==> src/rtl/cdr_os_rx.sv <==
// Oversampling clock/data recovery receiver: an edge-tracking phase counter
// recovers the bit grid from an asynchronous serial line and strobes out one bit per period.
module cdr_os_rx #(
    parameter int OS_RATIO    = 4,
    parameter int LOCK_EDGES  = 16,
    parameter int UNLOCK_BITS = 64
) (
    input  logic                        clk_i,
    input  logic                        rst_i,
    input  logic                        data_i,
    output logic                        data_o,
    output logic                        valid_o,
    output logic                        lock_o,
    output logic [$clog2(OS_RATIO)-1:0] phase_o
);

    localparam int PH_W = $clog2(OS_RATIO);
    localparam int EC_W = $clog2(LOCK_EDGES + 1);
    localparam int IC_W = $clog2(UNLOCK_BITS + 1);

    localparam logic [PH_W-1:0] PH_LAST = PH_W'(OS_RATIO - 1);
    localparam logic [PH_W-1:0] PH_HALF = PH_W'(OS_RATIO / 2);
    localparam logic [PH_W-1:0] PH_ONE  = PH_W'(1);
    localparam logic [EC_W-1:0] EC_MAX  = EC_W'(LOCK_EDGES);
    localparam logic [EC_W-1:0] EC_ONE  = EC_W'(1);
    localparam logic [IC_W-1:0] IC_MAX  = IC_W'(UNLOCK_BITS);

    typedef enum logic [1:0] {
        ST_HUNT,
        ST_TRACK,
        ST_LOCKED
    } state_t;

    state_t          r_state;
    state_t          w_state_nxt;
    logic            r_s1;
    logic            r_s2;
    logic            r_s3;
    logic [PH_W-1:0] r_ph;
    logic [EC_W-1:0] r_edge_cnt;
    logic [EC_W-1:0] w_edge_cnt_nxt;
    logic [EC_W-1:0] w_edge_cnt_inc;
    logic [IC_W-1:0] r_idle_cnt;
    logic            r_data;
    logic            r_valid;
    logic            r_lock;
    logic            w_edge;
    logic            w_in_win;
    logic            w_wrap;
    logic            w_idle_term;
    logic            w_sample;

    function automatic logic [EC_W-1:0] edge_cnt_sat_inc(input logic [EC_W-1:0] v);
        return (v == EC_MAX) ? v : v + EC_ONE;
    endfunction

    function automatic logic [IC_W-1:0] idle_cnt_sat_inc(input logic [IC_W-1:0] v);
        return (v == IC_MAX) ? v : v + IC_W'(1);
    endfunction

    // Edge cycle is phase 0, so a well-timed edge lands at phase OS_RATIO-1, 0 or 1.
    assign w_edge         = r_s2 ^ r_s3;
    assign w_in_win       = (r_ph == PH_LAST) || (r_ph == '0) || (r_ph == PH_ONE);
    assign w_wrap         = (r_ph == PH_LAST);
    assign w_idle_term    = (r_idle_cnt == IC_MAX);
    assign w_sample       = (r_ph == PH_HALF) && !w_edge && (r_state != ST_HUNT);
    assign w_edge_cnt_inc = edge_cnt_sat_inc(r_edge_cnt);

    always_comb begin
        w_state_nxt    = r_state;
        w_edge_cnt_nxt = r_edge_cnt;
        case (r_state)
            ST_HUNT: begin
                if (w_edge) begin
                    w_state_nxt    = ST_TRACK;
                    w_edge_cnt_nxt = EC_ONE;
                end
            end
            ST_TRACK: begin
                if (w_edge) begin
                    if (w_in_win) begin
                        w_edge_cnt_nxt = w_edge_cnt_inc;
                        if (w_edge_cnt_inc == EC_MAX) begin
                            w_state_nxt = ST_LOCKED;
                        end
                    end else begin
                        w_edge_cnt_nxt = EC_ONE;
                    end
                end else if (w_idle_term) begin
                    w_state_nxt    = ST_HUNT;
                    w_edge_cnt_nxt = '0;
                end
            end
            ST_LOCKED: begin
                if (w_edge) begin
                    if (!w_in_win) begin
                        w_state_nxt    = ST_TRACK;
                        w_edge_cnt_nxt = EC_ONE;
                    end
                end else if (w_idle_term) begin
                    w_state_nxt    = ST_HUNT;
                    w_edge_cnt_nxt = '0;
                end
            end
            default: begin
                w_state_nxt    = ST_HUNT;
                w_edge_cnt_nxt = '0;
            end
        endcase
    end

    always_ff @(posedge clk_i) begin
        if (rst_i) begin
            r_s1       <= 1'b0;
            r_s2       <= 1'b0;
            r_s3       <= 1'b0;
            r_ph       <= '0;
            r_state    <= ST_HUNT;
            r_edge_cnt <= '0;
            r_idle_cnt <= '0;
            r_data     <= 1'b0;
            r_valid    <= 1'b0;
            r_lock     <= 1'b0;
        end else begin
            r_s1       <= data_i;
            r_s2       <= r_s1;
            r_s3       <= r_s2;
            r_state    <= w_state_nxt;
            r_edge_cnt <= w_edge_cnt_nxt;
            r_lock     <= (w_state_nxt == ST_LOCKED);
            r_valid    <= w_sample;
            if (w_sample) begin
                r_data <= r_s2;
            end
            if (w_edge) begin
                r_ph       <= PH_ONE;
                r_idle_cnt <= '0;
            end else begin
                r_ph       <= w_wrap ? '0 : r_ph + PH_ONE;
                r_idle_cnt <= w_wrap ? idle_cnt_sat_inc(r_idle_cnt) : r_idle_cnt;
            end
        end
    end

    assign data_o  = r_data;
    assign valid_o = r_valid;
    assign lock_o  = r_lock;
    assign phase_o = r_ph;

endmodule

==> config.mk <==
export PLATFORM = ihp-sg13g2
export DESIGN_NAME = cdr_os_rx
export DESIGN_NICKNAME = d
export VERILOG_FILES = /design/src/rtl/cdr_os_rx.sv
export SDC_FILE = /design/constraint.sdc
export NUM_CORES = 1
export LEC_CHECK = 0
export ABC_CLOCK_PERIOD_IN_PS = 1390
export BUFFER_PORTS_ARGS = -buffer_cell sg13g2_buf_2
export CAP_MARGIN = 20
export CORE_AREA = 25 25 88 91
export CTS_BUF_LIST = sg13g2_buf_16
export CTS_CLUSTER_DIAMETER = 40
export CTS_CLUSTER_SIZE = 4
export DETAILED_ROUTE_END_ITERATION = 8
export DIE_AREA = 0 0 113 116
export GPL_ROUTABILITY_DRIVEN = 0
export PLACE_DENSITY = 0.75
export SLEW_MARGIN = 10
export SYNTH_ARGS = -nofsm -noshare
export SYNTH_HDL_FRONTEND = slang
export SYNTH_SLANG_ARGS = --single-unit
==> constraint.sdc <==
create_clock -name clk_i -period 1.39 [get_ports clk_i]
set_input_delay 0.139 -clock clk_i [delete_from_list [all_inputs] [get_ports clk_i]]
set_output_delay 0.139 -clock clk_i [all_outputs]
set_load 0.05 [all_outputs]
==> results of run 1 <==
-- worst reg2reg max path, stage by stage (launching register included) --
cell and delay (ns):
dfrbpq_1 0.25, inv_1 0.12, nor4_2 0.32, nand4_1 0.18
a221oi_1 0.17
-- cell type report --
type / instances / area (µm²)
Tie cell: 21 / 152
Clock buffer: 5 / 227
Clock inverter: 3 / 16.3
Sequential cell: 21 / 1030
Multi-Input combinational cell: 88 / 885
Fill cell: 213 / 1560
Inverter: 8 / 43.5
Timing Repair Buffer: 12 / 99.8
-- metal layers --
layer   up-vias  global-route usage, %  share of wire (%)  wire length [µm]
Metal5        -                      0                  0                 0
Metal4        0                 0.0703                2.6                77
Metal3       28                   5.32                 43              1260
Metal2      382                   8.65                 54              1580
Metal1      486                      -                  -                 -
-- cell usage in the layout (no fill, tap or decap), types with 3 or more instances in the layout --
master | synthesis | routed
dfrbpq_1 | 21 | 21
tiehi | 1 | 21
nor2_1 | 13 | 13
inv_1 | 8 | 11
a21oi_1 | 9 | 9
o21ai_1 | 9 | 9
nand2_1 | 8 | 8
nand3_1 | 7 | 7
buf_2 | 0 | 7
xor2_1 | 6 | 6
nor2b_1 | 5 | 5
a221oi_1 | 5 | 5
buf_16 | 0 | 5
buf_1 | 2 | 5
xnor2_1 | 4 | 4
nand4_1 | 4 | 4
nand2b_1 | 4 | 4
nor3_1 | 3 | 3
or2_1 | 3 | 3
-- state kept, by name (all words and copies together), names as in the netlist --
| name | count |
|---|---|
| phase_o | 2 |
| r_s2 | 1 |
| data_o | 1 |
| r_state | 2 |
| valid_o | 1 |
| r_s1 | 1 |
| r_idle_cnt | 7 |
| r_s3 | 1 |
| r_edge_cnt | 5 |
-- cell usage after synthesis --
cell,instances
nand2_1,8
nor2_1,13
buf_1,2
xor2_1,6
a21oi_1,9
a221oi_1,5
and2_1,2
nand4_1,4
inv_1,8
xnor2_1,4
nor4_1,1
mux2_1,1
o21ai_1,9
nand3_1,7
dfrbpq_1,21
tiehi,1
nor2b_1,5
and3_1,1
and4_1,1
a21o_1,1
nor4_2,1
or2_1,3
nor3_1,3
nand2b_1,4
-- power breakdown --
part | switching (µW) | total (µW) | internal, µW
Combinational | 43.6 | 63.8 | 20.2
Sequential | 9.51 | 845 | 836
Clock | 184 | 714 | 529
-- metrics by stage --
stage,cells,util [%],power (µW)
2_1_floorplan,140,-,895
3_3_place_gp,150,55.1,912
3_5_place_dp,150,55.1,914
4_1_cts,158,61.2,1640
5_1_grt,158,61.2,1670
6_report,158,61.2,1620
-- how the worst max path moves through the flow --
stage,start,slack [ns],cells after the start,end
5_1_grt,r_idle_cnt[2],0.12,5,r_edge_cnt[0]
2_1_floorplan,phase_o[0],0.22,4,r_edge_cnt[4]
4_1_cts,r_state[0],0.24,4,r_edge_cnt[4]
3_3_place_gp,r_state[0],0.27,4,r_edge_cnt[4]
3_5_place_dp,r_state[0],0.25,4,r_edge_cnt[4]
6_report,r_state[0],0.22,4,r_edge_cnt[4]
-- cells by family (layout without fill, tap and decap cells) --
family	count (synthesis)	count (layout)	synth area share (%)
muxes	1	1	0.917
buffers and inverters	10	28	2.93
xor gates and xnor gates	10	10	7.33
DFF	21	21	52.0
AOI/OAI and AO/OA	24	24	12.6
other	1	21	0.367
and+or+nand+nor	53	53	23.9
==> results.py, run 1 <==
metrics = {
    "run_status": {
        "status": "complete, no violations",
    },
    "die": {
        "io_pins": 8,
        "rows": 17,
        "dieWidth_um": 113,
        "start_util_pct": 49.4,
        "num_tap_cells": 0,
        "core_area_um2": 4010,
        "dieArea_um2": 13100,
        "fp.dieH_um": 116,
    },
    "routing": {
        "wl_mm": 2.92,
        "drt-pass1-iter-count": 4,
        "antenna_left": 0,
        "via_count": 896,
        "wl_per_cell_um": 18.5,
        "drc": 0,
        "drt_iter0_drc": 55,
        "routed_via_density": 5.67,
    },
    "hold_path": {
        "worstHoldStart": "rst_i",
        "hold_depth": 2,
        "hold_end": "r_s2",
        "hold_path.class": "primary input to register",
    },
    "cts": {
        "clk_path_buf_depth": 2,
        "hold_buffers": 0,
        "post_cts_resized": 0,
        "path_clk_slew_ns": 0.02,
        "cts_sinks": 21,
        "htreeDepth": 2,
        "cts_root_buf": "buf_16",
        "cts_setup_buffers": 0,
        "clk-insertion-delay-late_ns": 0.13,
        "cts_tree": "built",
        "cts_made_buffers": 5,
    },
    "sta": {
        "fin_ws_ns": 0.222,
        "tightest_slew_ns": 0.315,
        "setup_violations": 0,
        "report.final.slew_viol_count": 0,
        "period_minus_slack_ns": 1.17,
        "setup_tns_ns": 0,
        "fin_skew_ns": 0.00166,
        "relSlewSlack_pct": 87.5,
        "drv_fanout": 0,
        "hold_slack_ns": 0.147,
        "fmax_ghz": 0.856,
        "rsz0062_at_grt": "false",
        "final-hold-violation-count": 0,
        "fin_crit_sh_pct": 84.0,
    },
    "logic_synthesis": {
        "ys_seq_area_share_pct": 52.0,
        "yosys_warnings": 1,
        "ys_ff_latch": 21,
        "syn-cell-area_um2": 1980,
        "synth_top_cell_by_area": "dfrbpq_1",
        "synth_area_leaders": "dfrbpq_1, nor2_1, xor2_1",
        "ys_types": 24,
        "yosys.area.top_type_share_pct": 52.0,
        "syn_avg_cell_area_um2": 16.5,
        "syn_inst": 120,
    },
    "critical_path": {
        "crit_buf_inv": 1,
        "crit_chain": "inv_1, nor4_2, nand4_1, a221oi_1",
        "r2r-end": "r_edge_cnt[4]",
        "worstSetupPathType": "register to register",
        "path_max_fanout": 7,
        "r2r-start": "r_state[0]",
        "r2r_cells": 4,
        "critPathTopFamily": "simple AND/OR/NAND/NOR gates",
        "ff2ff_setup_slack_ns": 0.22,
        "critical_path.startpoint_type": "register",
        "cpPeakStageDelay_ns": 0.32,
        "crit_arrival_ns": 1.16,
        "crit_required_ns": 1.38,
        "end_kind": "register",
        "critPathSlowestCell": "nor4_2",
    },
    "global_route": {
        "grt_start_max_net_pins": 9,
        "grt_pass1_vias": 906,
        "grt_pass1_wl_mm": 5.06,
        "antenna_found_initial": 0,
        "grt_util_all_layers_pct": 3.43,
        "grt-ovfl-total": 0,
    },
    "cells_and_area": {
        "nets": 160,
        "diodes": 0,
        "area_growth_pct": 23.9,
        "drive_gt1_share_pct": 8.23,
        "finish.instance_area_um2": 2450,
    },
    "place": {
        "dp_hpwl_mm": 2.21,
        "dp_slack_ns": 0.247,
        "io_buffers": 7,
        "place_area_um2": 2210,
    },
    "power": {
        "vdd_drop_max_mv": 2.68,
        "p_per_area_nw_per_um2": 662,
        "power_leakage_uw": 0.109,
    },
    "flow_run": {
        "cap_violations": 0,
    },
}
No activity file was read; power rests on OpenSTA's default activity.
==> inputs of run 2 (changes only) <==
ABC_AREA = 1   (was not set)
ABC_CLOCK_PERIOD_IN_PS = 1200   (was 1390)
PLACE_DENSITY = 0.77   (was 0.75)
clock period = 1.2 ns   (was 1.39 ns; I/O delays follow)
==> results.py, run 2 <==
metrics = {
    "run_status": {
        "status": "complete, no violations",
    },
    "sta": {
        "drv_fanout": 0,
        "tightest_slew_ns": 0.299,
        "report.final.slew_viol_count": 0,
        "rsz0062_at_grt": "false",
        "setup_tns_ns": 0,
        "setup_violations": 0,
        "relSlewSlack_pct": 88.1,
        "fmax_ghz": 0.953,
        "final-hold-violation-count": 0,
        "period_minus_slack_ns": 1.05,
        "fin_skew_ns": 0.00128,
        "fin_crit_sh_pct": 87.5,
    },
    "hold_path": {
        "hold_path.class": "primary input to register",
        "hold_depth": 2,
    },
    "cells_and_area": {
        "final_cell_mix": "nand2_1, dfrbpq_1, tiehi, nor2_1, inv_1",
        "nets": 183,
        "drive_gt1_share_pct": 14.4,
        "diodes": 0,
        "reg_top3": "r_idle_cnt: 7 flops, r_edge_cnt: 5 flops",
        "top_register": "r_idle_cnt",
        "largest_register_ffs": 7,
        "final_common_cell": "nand2_1",
        "area_growth_pct": 22.5,
        "finish.instance_area_um2": 2530,
    },
    "critical_path": {
        "ff2ff_setup_slack_ns": 0.15,
        "crit_arrival_ns": 1.06,
        "path_max_fanout": 8,
        "critical_path.startpoint_type": "register",
        "crit_required_ns": 1.21,
        "worstSetupPathType": "register to register",
        "r2r_cells": 7,
        "end_kind": "register",
    },
    "routing": {
        "antenna_left": 0,
        "via_count": 986,
        "wl_per_cell_um": 17.9,
        "drt_iter0_drc": 155,
        "routed_via_density": 5.45,
        "drc": 0,
        "wl_mm": 3.24,
        "drt-pass1-iter-count": 4,
    },
    "cts": {
        "cts_sinks": 21,
        "clk-insertion-delay-late_ns": 0.13,
        "hold_buffers": 0,
        "htreeDepth": 2,
        "cts_tree": "built",
        "cts_setup_buffers": 0,
        "path_clk_slew_ns": 0.02,
        "post_cts_resized": 0,
        "cts_root_buf": "buf_16",
        "cts_made_buffers": 5,
        "clk_path_buf_depth": 2,
    },
    "place": {
        "dp_hpwl_mm": 2.52,
        "place_area_um2": 2290,
        "io_buffers": 7,
    },
    "logic_synthesis": {
        "muxShareOfSynthArea_pct": 0,
        "synth_xor_area_share_pct": 2.81,
        "synth_area_leaders": "dfrbpq_1, nand2_1, nor2_1",
        "ys.flop_type": "dfrbpq_1",
        "syn_inst": 144,
        "ys_seq_area_share_pct": 49.7,
        "synth_top_cell_by_area": "dfrbpq_1",
        "syn-cell-area_um2": 2070,
        "ys_ff_latch": 21,
        "yosysMostFrequentCell": "nand2_1",
        "yosys_warnings": 1,
        "yosys.area.top_type_share_pct": 49.7,
        "syn_avg_cell_area_um2": 14.4,
        "synth_compound_area_share_pct": 8.33,
        "synth_comb_area_leader": "simple AND/OR/NAND/NOR gates",
        "synth_simple_gate_area_share_pct": 33.9,
        "ys_types": 24,
        "synth_commonest_cells": "nand2_1, dfrbpq_1, nor2_1",
    },
    "die": {
        "core_area_um2": 4010,
        "io_pins": 8,
        "dieWidth_um": 113,
        "start_util_pct": 51.6,
        "rows": 17,
        "fp.dieH_um": 116,
        "dieArea_um2": 13100,
        "num_tap_cells": 0,
    },
    "power": {
        "p_per_area_nw_per_um2": 754,
        "power_leakage_uw": 0.109,
        "vdd_drop_max_mv": 12.5,
    },
    "global_route": {
        "grt_pass1_vias": 925,
        "grt-ovfl-total": 0,
        "grt_start_max_net_pins": 9,
        "grt_pass1_wl_mm": 5.53,
        "antenna_found_initial": 0,
        "grt_util_all_layers_pct": 3.89,
    },
    "flow_run": {
        "cap_violations": 0,
    },
}
## run 2: changes by cell type after synthesis, moves of 4 or more
cell | before | now
nand2_1 | 8 | 29
nand2_2 | 0 | 6
o21ai_1 | 9 | 3
a221oi_1 | 5 | 0
nor3_1 | 3 | 8
a21oi_1 | 9 | 13
nor2_1 | 13 | 17
xor2_1 | 6 | 2
## run 2: stage by stage
stage               power, µW  instances  setup slack, ns  util (%)  hold slack [ns]
finish                   1910        181            0.150      63.2            0.139
global route             1960        181           0.0353      63.2            0.140
CTS                      1920        181            0.130      63.2            0.133
detailed placement       1070        173            0.152      57.1            0.258
global placement         1070        173            0.154      57.1            0.252
floorplan                1050        164            0.176         -            0.179
## run 2: worst max-delay path: stages (launching register included)
cell      delay (ns)
dfrbpq_1        0.20
xor2_1          0.29
inv_4           0.11
nor2_2          0.07
nand2_2         0.07
inv_2           0.05
nand2_1         0.05
a21oi_1         0.08
## run 2: worst paths after layout
path              startpoint            end
setup / recovery        r_s2  r_edge_cnt[4]
hold reg to reg         r_s1           r_s2
hold / removal        data_i           r_s1
setup reg to reg        r_s2  r_edge_cnt[4]
## run 2: kinds of logic (layout without fill, tap and decap cells)
logic type | Yosys count | in the layout
AND/OR/NAND/NOR | 84 | 84
flip-flops | 21 | 21
AO/OA/AOI/OAI | 18 | 18
buffers and inverters | 16 | 33
XOR/XNOR | 4 | 4
other | 1 | 21
## run 2: power breakdown
group	switching, µW	internal [µW]
combinational	62.0	28.8
clock	231	614
sequential	8.08	968
total	301	1610
## run 2: layer usage
metal / track usage, % / wire length, µm / vias up
Metal1: - / - / 530
Metal5: 0 / 0 / -
Metal2: 11.6 / 1970 / 418
Metal4: 0 / 168 / 0
Metal3: 4.68 / 1100 / 38
## run 2: cell type report
class / count / area, µm²
fill: 195 / 1480
timing repair buffer: 10 / 85.3
tie: 21 / 152
multi-input combinational: 106 / 933
inverter: 15 / 92.5
sequential: 21 / 1030
clock inverter: 3 / 16.3
clock buffer: 5 / 227
==> inputs of run 3 (changes only) <==
ABC_AREA = not set   (was 1)
PLACE_DENSITY = 0.75   (was 0.77)
==> results.py, run 3 (same netlist as run 1, synthesis figures left out) <==
metrics = {
    "cts": {
        "cts_sinks": 21,
        "hold_buffers": 0,
        "clk-insertion-delay-late_ns": 0.13,
        "htreeDepth": 2,
        "cts_tree": "built",
        "cts_setup_buffers": 0,
        "post_cts_resized": 0,
        "clk_path_buf_depth": 2,
        "cts_made_buffers": 5,
        "cts_root_buf": "buf_16",
        "path_clk_slew_ns": 0.02,
    },
    "hold_path": {
        "worstHoldStart": "rst_i",
        "hold_depth": 2,
        "hold_path.class": "primary input to register",
        "hold_end": "phase_o[0]",
    },
    "cells_and_area": {
        "final_cell_mix": "dfrbpq_1, tiehi, nor2_1, inv_1, buf_1",
        "nets": 165,
        "fin_util_pct": 62.1,
        "layout.cells.non_filler": 163,
        "largest_register_ffs": 7,
        "diodes": 0,
        "area_growth_pct": 25.8,
        "reg_top3": "r_idle_cnt: 7 flops, r_edge_cnt: 5 flops",
        "drive_gt1_share_pct": 7.98,
        "top_register": "r_idle_cnt",
    },
    "critical_path": {
        "end_kind": "register",
        "r2r_cells": 5,
        "crit_required_ns": 1.19,
        "worstSetupPathType": "register to register",
        "r2r-end": "r_edge_cnt[3]",
        "critPathSlowestCell": "nor4_2",
        "crit_chain": "xnor2_1, nor4_2, buf_1, a21oi_1, a221oi_1",
        "r2r-start": "r_s2",
        "critical_path.startpoint_type": "register",
        "cpPeakStageDelay_ns": 0.26,
        "crit_arrival_ns": 1.09,
        "path_max_fanout": 6,
        "ff2ff_setup_slack_ns": 0.10,
    },
    "sta": {
        "report.final.slew_viol_count": 0,
        "relSlewSlack_pct": 89.1,
        "period_minus_slack_ns": 1.10,
        "fin_crit_sh_pct": 91.6,
        "setup_violations": 0,
        "hold_slack_ns": 0.144,
        "fin_skew_ns": 0.00133,
        "fmax_ghz": 0.909,
        "setup_tns_ns": 0,
        "rsz0062_at_grt": "false",
        "fin_ws_ns": 0.100,
        "drv_fanout": 0,
        "tightest_slew_ns": 0.274,
        "final-hold-violation-count": 0,
    },
    "power": {
        "p_per_area_nw_per_um2": 758,
        "vdd_drop_max_mv": 6.62,
        "power_leakage_uw": 0.106,
    },
    "routing": {
        "wl_per_cell_um": 18.1,
        "drt-pass1-iter-count": 4,
        "antenna_left": 0,
        "wl_mm": 2.95,
        "routed_via_density": 5.63,
        "via_count": 917,
        "drc": 0,
        "drt_iter0_drc": 49,
    },
    "die": {
        "start_util_pct": 49.4,
        "num_tap_cells": 0,
        "io_pins": 8,
        "dieWidth_um": 113,
        "fp.dieH_um": 116,
        "core_area_um2": 4010,
        "dieArea_um2": 13100,
        "rows": 17,
    },
    "global_route": {
        "antenna_found_initial": 0,
        "grt_pass1_wl_mm": 5.20,
        "grt_start_max_net_pins": 9,
        "grt-ovfl-total": 0,
        "grt_util_all_layers_pct": 3.58,
        "grt_pass1_vias": 936,
    },
    "place": {
        "io_buffers": 7,
        "dp.cells": 155,
        "dp_slack_ns": 0.107,
        "dp_hpwl_mm": 2.24,
    },
    "flow_run": {
        "cap_violations": 0,
    },
    "run_status": {
        "status": "complete, no violations",
    },
}
## run 3: changes by cell type in the layout (fill, tap and decap cells not counted), sizes merged, moves of 5 or more
cell,delta
a21oi,-5
a221oi,+5
buf,+7
inv,-7
nand2,-27
nor2,-5
nor3,-5
o21ai,+6
## run 3: per-stage QoR
step | area [µm²] | total power (µW)
2_1_floorplan | 2120 | 1040
3_3_place_gp | 2250 | 1060
3_5_place_dp | 2250 | 1060
4_1_cts | 2490 | 1900
5_1_grt | 2490 | 1950
6_report | 2490 | 1890
## run 3: worst max-delay path, delay by kind of cell (launching register included)
family,cells,cell delay (ns)
and+or+nand+nor,1,0.26
DFF,1,0.20
AOI/OAI and AO/OA,2,0.21
xor gates and xnor gates,1,0.14
buffers and inverters,1,0.15
## run 3: worst max path at each step
stage / startpoint / endpoint / slack, ns
after floorplan: phase_o[0] / r_edge_cnt[4] / 0.03
after global placement: phase_o[1] / data_o / 0.14
after detailed placement: r_s2 / r_edge_cnt[3] / 0.11
after CTS: r_s2 / r_edge_cnt[3] / 0.10
after global routing: r_s2 / r_edge_cnt[3] / 0.008
final: r_s2 / r_edge_cnt[3] / 0.10
## run 3: cell type report
class	count	area (µm²)
clock inverters	3	16.3
clock buffers	5	227
multi-input cells	88	885
flip-flops and latches	21	1030
repair buffers	17	136
inverters	8	43.5
tie cells	21	152
fillers	221	1520
## run 3: power by group
group	internal (µW)	switching (µW)	total (µW)
logic	25.5	53.0	78.5
registers	968	9.23	977
clock network	613	219	833
## run 3: layer usage
layer,GRT usage [%],vias to the layer above,part of all wire (%),wire length [µm]
Metal1,-,496,-,-
Metal2,9.56,407,53,1570
Metal3,5.18,14,44,1290
Metal4,0,0,3.1,91
Metal5,0,-,0,0
